===== config.mk =====
export PLATFORM = asap7
export DESIGN_NAME = cell_code_decoder
export DESIGN_NICKNAME = d
export VERILOG_FILES = /design/src/rtl/cell_pkg.sv /design/src/rtl/cell_code_to_onehot.sv /design/src/rtl/cell_code_decoder.sv
export SDC_FILE = /design/constraint.sdc
export NUM_CORES = 1
export LEC_CHECK = 0
export ABC_AREA = 1
export BUFFER_PORTS_ARGS = -buffer_cell BUFx2_ASAP7_75t_R
export CAP_MARGIN = 20
export CORE_ASPECT_RATIO = 0.9
export CORE_MARGIN = 1.5
export CORE_UTILIZATION = 30
export CORNER = BC
export DETAILED_ROUTE_END_ITERATION = 10
export GPL_TIMING_DRIVEN = 0
export PLACE_DENSITY_LB_ADDON = 0.05
export SLEW_MARGIN = 20
export SYNTH_ARGS = -nofsm -noshare
export SYNTH_HDL_FRONTEND = slang
export SYNTH_SLANG_ARGS = --single-unit

===== constraint.sdc =====
# times in ps, capacitances in fF
create_clock -name clk -period 445 [get_ports clk]
set_input_delay 89 -clock clk [delete_from_list [all_inputs] [get_ports clk]]
set_output_delay 89 -clock clk [all_outputs]
set_load 2 [all_outputs]

===== src/rtl/cell_pkg.sv =====
// Shared constants, state encoding and range helper for the cell code decoder.
// Optional feature macro used by the top: CELL_DEC_MOVE_COUNT_EN.
package cell_pkg;

    localparam int CELLS  = 9;
    localparam int CODE_W = 4;
    localparam logic [CODE_W-1:0] CODE_NONE = '0;

    typedef enum logic [1:0] {
        S_IDLE,
        S_CHECK,
        S_FULL
    } state_e;

    function automatic logic cell_in_range(input logic [CODE_W-1:0] code);
        return (code != CODE_NONE) && (code <= CODE_W'(CELLS));
    endfunction

endpackage


===== src/rtl/cell_code_to_onehot.sv =====
// Combinational cell code to one-hot decode with an in-range flag.
// Shared with the display path, so it carries its own CELLS/CODE_W parameters.
module cell_code_to_onehot #(
    parameter int CELLS  = cell_pkg::CELLS,
    parameter int CODE_W = cell_pkg::CODE_W
) (
    input  logic [CODE_W-1:0] code,
    output logic [CELLS-1:0]  dec,
    output logic              valid
);

    localparam logic [CODE_W-1:0] MAX_CODE = CODE_W'(CELLS);
    localparam logic [CELLS-1:0]  ONE      = {{(CELLS-1){1'b0}}, 1'b1};

    // The shift is only evaluated in range, so code 0 can never wrap to the top bit.
    always_comb begin
        valid = (code != '0) && (code <= MAX_CODE);
        dec   = '0;
        if (valid) begin
            dec = ONE << (code - CODE_W'(1));
        end
    end

endmodule


===== src/rtl/cell_code_decoder.sv =====
// Cell code decoder: accepts a code over valid/ready, checks it against the
// claimed-cell mask and registers the one-hot. Optional: CELL_DEC_MOVE_COUNT_EN.
//
// state   | meaning
// S_IDLE  | ready for a code
// S_CHECK | code_q captured; range/duplicate check, commit or refuse
// S_FULL  | every cell claimed; waits for clear
module cell_code_decoder
    import cell_pkg::*;
(
    input  logic              clk,
    input  logic              rst_n,
    input  logic              code_valid,
    input  logic [CODE_W-1:0] code,
    output logic              code_ready,
    input  logic              clear,
    output logic [CELLS-1:0]  onehot,
    output logic [CELLS-1:0]  occupied,
    output logic              accept,
    output logic              reject,
    output logic              full
`ifdef CELL_DEC_MOVE_COUNT_EN
    ,
    output logic [CODE_W-1:0] move_count,
    output logic              reject_dup
`endif
);

    state_e            state_q, state_d;
    logic [CODE_W-1:0] code_q;
    logic [CELLS-1:0]  onehot_q, onehot_d;
    logic [CELLS-1:0]  occupied_q, occupied_d;
    logic              accept_q, accept_d;
    logic              reject_q, reject_d;
    logic [CELLS-1:0]  dec;
    logic              dec_valid;
    logic              xfer;

    cell_code_to_onehot #(
        .CELLS  (CELLS),
        .CODE_W (CODE_W)
    ) u_dec (
        .code  (code_q),
        .dec   (dec),
        .valid (dec_valid)
    );

    // clear gates ready so a code offered alongside clear is never taken.
    assign code_ready = (state_q == S_IDLE) && !clear;
    assign xfer       = code_valid && code_ready;
    assign full       = (state_q == S_FULL);
    assign onehot     = onehot_q;
    assign occupied   = occupied_q;
    assign accept     = accept_q;
    assign reject     = reject_q;

    always_comb begin
        state_d    = state_q;
        onehot_d   = onehot_q;
        occupied_d = occupied_q;
        accept_d   = 1'b0;
        reject_d   = 1'b0;
        if (clear) begin
            state_d    = S_IDLE;
            onehot_d   = '0;
            occupied_d = '0;
        end else begin
            case (state_q)
                S_IDLE: begin
                    if (xfer) state_d = S_CHECK;
                end
                S_CHECK: begin
                    if (dec_valid && ((occupied_q & dec) == '0)) begin
                        occupied_d = occupied_q | dec;
                        onehot_d   = dec;
                        accept_d   = 1'b1;
                    end else begin
                        reject_d = 1'b1;
                    end
                    state_d = (&occupied_d) ? S_FULL : S_IDLE;
                end
                S_FULL: state_d = S_FULL;
                default: state_d = S_IDLE;
            endcase
        end
    end

    always_ff @(posedge clk or negedge rst_n) begin
        if (!rst_n) begin
            state_q    <= S_IDLE;
            code_q     <= CODE_NONE;
            onehot_q   <= '0;
            occupied_q <= '0;
            accept_q   <= 1'b0;
            reject_q   <= 1'b0;
        end else begin
            state_q    <= state_d;
            onehot_q   <= onehot_d;
            occupied_q <= occupied_d;
            accept_q   <= accept_d;
            reject_q   <= reject_d;
            if (xfer) code_q <= code;
        end
    end

`ifdef CELL_DEC_MOVE_COUNT_EN
    logic [CODE_W-1:0] count_q, count_d;
    logic              dup_q, dup_d;

    always_comb begin
        count_d = count_q;
        if (clear) begin
            count_d = '0;
        end else if (accept_d && (count_q < CODE_W'(CELLS))) begin
            count_d = count_q + CODE_W'(1);
        end
        dup_d = (state_q == S_CHECK) && !clear && dec_valid && ((occupied_q & dec) != '0);
    end

    always_ff @(posedge clk or negedge rst_n) begin
        if (!rst_n) begin
            count_q <= '0;
            dup_q   <= 1'b0;
        end else begin
            count_q <= count_d;
            dup_q   <= dup_d;
        end
    end

    assign move_count = count_q;
    assign reject_dup = dup_q;
`endif

endmodule


==> Word level (Yosys, flattened, before mapping) <==
Index checks and enable logic that the tools add are counted.
{ "op_classes": {"n_bitwise": 2, "n_shift": 1, "muxes": 19, "reduce_logical": 12, "n_lt_le_gt_ge": 1, "addsub": 1, "n_eq_ne": 3} }
{ "op_table": {"columns": ["cell", "count"], "rows": [
  ["$mux 9", 9],
  ["$and 9x9->9", 1],
  ["$logic_not 9->1", 1],
  ["$or 9x9->9", 1],
  ["$reduce_and 9->1", 1],
  ["$shl 1x4->9 const A", 1],
  ["$mux 1", 6],
  ["$mux 2", 3],
  ["$pmux 2 s3", 1],
  ["$le 4x4->1 const B", 1],
  ["$logic_and 1x1->1", 4],
  ["$reduce_bool 2->1", 2],
  ["$reduce_bool 4->1", 1],
  ["$sub 4x1->4 const B", 1],
  ["$ne 3x3->1 const B", 1],
  ["$eq 2x1->1 const B", 1],
  ["$eq 2x2->1 const B", 1],
  ["$logic_not 2->1", 1],
  ["$reduce_and 2->1", 1],
  ["$logic_not 1->1", 1]
]} }
{ "totals": {"word_cells": 45, "reg_bits": 26} }

==> Longest topological paths before layout <==
{ "logic_depth": {"word_depth": 13, "depth_mapped": 11, "mapped_depth_nobuf": 11} }

==> Modules after synthesis <==
From an unflattened synthesis, not the netlist that was laid out.
{ "unflattened": {"hier_cells": 154, "area_unflattened_um2": 21.987} }
{ "modules_own_cells": {"columns": ["mod", "instances", "area_each_um2", "seq_area_each_um2", "cells_per_inst"], "rows": [
  ["cell_code_decoder", 1, 19.727, 9.856, 134],
  ["cell_code_to_onehot", 1, 2.260, 0.000, 20]
]} }

==> Least setup slack after synthesis <==
OpenSTA, ideal clock, no wires.
{ "synth_path": {"path_kind": "input to output", "start": "in clear", "end": "out code_ready", "slack_ps": 223.7, "t_required_ps": 356.0, "n_path_buf": 1, "t_arrival_ps": 132.3, "path_stages": 3, "cell_sequence": "INVx1 -> AND3x1 -> BUFx2"} }
{ "synth_between": {"elab_chain_cells": 2} }
{ "synth_rtl": {"columns": ["item", "line", "source"], "rows": [
  ["start: declaration", "cell_code_decoder.sv:16", "input logic clear,"],
  ["$logic_not 1->1", "cell_code_decoder.sv:49", "assign code_ready = (state_q == S_IDLE) && !clear;"],
  ["$logic_and 1x1->1", "cell_code_decoder.sv:49", null],
  ["end: declaration", "cell_code_decoder.sv:15", "output logic code_ready,"]
]} }
No other way between the ends.

==> Final worst setup path <==
Ends and elaborated chain as after synthesis.

==> reports/results.ini <==
[setup_path]
crit_fanout=6
reg2reg_to=onehot[2]
cp_common_cell=BUFx2
rr_worst_depth=10
r2r_start=code_q[2]
startpoint_type=input pin
slowest_stage=AND3x1
worstPathRequired_ps=356
r2r_slack_ps=224
crit_chain=BUFx2 -> INVx1 -> AND3x1 -> BUFx2 -> BUFx2
cp.arrival_ps=172
timing_worst_setup_path_type=in2out
endpoint_kind=output port
critical_path.max_stage_delay_ps=19

[detailed_routing]
ant_nets=0
routedWlPerCell_um=1.54
drt-pass1-iter-count=2
drt_iter0_drc=34
drt_wl_total_um=424
drc_errors=0
routed-via-count=1433
vias_per_cell=5.19

[cts]
cts_tree=done
numCtsBuffers=3
post_cts_resized=0
postCtsSetupBuffers=0
cts.path.max_buffers=2
clock_sinks=26
clk_pin_slew_ps=31
insertion_delay_ps=38
htree_levels=1
cts_root_buffer=BUFx2
ctsHoldBuffers=0

[sta]
slew_violations=0
clock_skew_ps=3.75
setup_viol=0
fin_crit_ps=261
clock.fmax_mhz=3840
tightest_slew_ps=86.1
finalSetupTns_ps=0
relSlewSlack=0.731
holdWs_ps=38.5
fin_crit_sh=0.586
rsz0062_at_grt=no
hold_viol=0

[place]
portBuffers=29
routabilityCongestion=0.496
dpl.hpwl_um=346

[global_route]
grt_pass1_wl_um=691
grt_pass1_vias=1442
grt_start_max_net_pins=27
grt_overflow=0
track_usage=0.0397

[logic_synthesis]
yosys.area.top_type=DFFASRHQNx1
syn_area_um2=21.9
synth_top_area_share=0.451
synth.top_cells.by_count=26 x DFFASRHQNx1, 25 x INVx1, 22 x NAND2x1
ys_ff_latch=26
synth_compound_gate_area_share=0.151
synth_cells=160
synth_cell_types=25
syn_avg_cell_area_um2=0.137
yosys.area_share.simple=0.310
ys_top_cells_by_area=DFFASRHQNx1 45%, NAND2x1 8.8%, NOR2x1 6.8%
ys_seq_area_frac=0.451
ys.warnings.count=1
synth_fa_ha_area_frac=0
synthXorXnorAreaFrac=0
post-synth-top-count-cell=DFFASRHQNx1
synth_comb_area_leader=simple AND/OR/NAND/NOR gates
async_reset_ff_frac=1.00
synthFlopType=DFFASRHQNx1

[pwr]
leakage_uw=0.0127
power_density_nw_per_um2=6140
irDropWorstVdd_v=0.00185

[floorplanning]
die_y_um=11.1
num_rows=29
ios=30
die_width_um=12
die_area_um2=133
coreArea_um2=70.2
initial_core_util=0.312

[min_path]
min_path_cells=1
hold_path.class=reg2reg
worstHoldEndpoint=onehot[6]
min-delay-start=onehot[6]

[final_layout]
fin_nets=227
n_antenna_cell=0
syn_to_final_growth_pct=24.2
drive_above_1_share=0.271

[flow_run]
maxCapViolCount=0

[outcome]
outcome=finished, final reports clean

[cells by family (layout without fill, tap and decap cells)]
logic type,Yosys count,count (layout)
compound gates,31,31
flops,26,26
simple gates,67,67
buf+inv,35,68
other cells,1,26
[layout make-up]
cell class / instances / area, um^2
tie cells: 26 / 1.14
multi-input cells: 98 / 10.1
fillers: 378 / 43.0
flip-flops and latches: 26 / 9.86
inverters: 32 / 1.56
repair buffers: 29 / 2.11
well taps: 58 / 1.69
plain buffers: 3 / 0.321
clock buffers: 4 / 0.394
[where the power goes]
group          total [uW]  switching, uW  internal, uW
Sequential           63.5           5.64          57.9
Clock                46.5           27.1          19.4
Combinational        56.9           39.5          17.4
Total                 167           72.2          94.7
[stage by stage]
stage / cell area (um^2) / std cells / total power (uW) / utilization / worst slack, ps
finish: 27.2 / 276 / 167 / 0.387 / 184
global route: 27.2 / 276 / 175 / 0.387 / 181
CTS: 27.2 / 276 / 170 / 0.387 / 185
detailed placement: 26.8 / 272 / 123 / 0.381 / 186
global placement: 26.8 / 272 / 123 / 0.381 / 186
floorplan: 23.0 / 185 / 112 / - / 224
[worst max-delay path by stage]
stage	from	cells after the start	slack, ps	endpoint
after floorplan	clear	3	224	code_ready
after global placement	clear	5	186	code_ready
after detailed placement	clear	5	186	code_ready
after CTS	clear	5	185	code_ready
after global routing	clear	5	181	code_ready
final	clear	5	184	code_ready
[cell usage in the layout, fill, tap and decap left out]
cell / count
AND2x2: 5
AND3x1: 7
AO21x1: 13
AO22x1: 2
AOI21x1: 3
AOI22x1: 2
BUFx2: 33
BUFx4: 1
BUFx6f: 1
BUFx8: 1
DFFASRHQNx1: 26
INVx1: 25
INVx2: 5
INVx3: 1
INVx5: 1
NAND2x1: 22
NAND2x2: 4
NAND3x1: 5
NOR2x1: 17
NOR2x2: 4
NOR3x1: 1
OA21x2: 1
OAI21x1: 10
OR2x2: 1
OR3x2: 1
TIEHIx1: 26
[sequential cells by signal, indices dropped and copies added (netlist names)]
name      count
accept        1
code_q        4
occupied      9
onehot        9
reject        1
state_q       2
[per-layer routing]
metal | wire (um) | part of all wire | vias to the layer above | track usage
M1 | - | - | 582 | -
M2 | 174 | 0.41 | 780 | 0.0840
M3 | 211 | 0.50 | 51 | 0.0814
M4 | 23 | 0.054 | 20 | 0.0170
M5 | 15 | 0.035 | 0 | 0.0102
M6 | 0 | 0 | 0 | 0
M7 | 0 | 0 | - | 0
[critical path, delay by kind of cell]
kind,cells,cell delay (ps)
buf+inv,4,62
simple gates,1,19
Power figures use the tool's default switching activity.
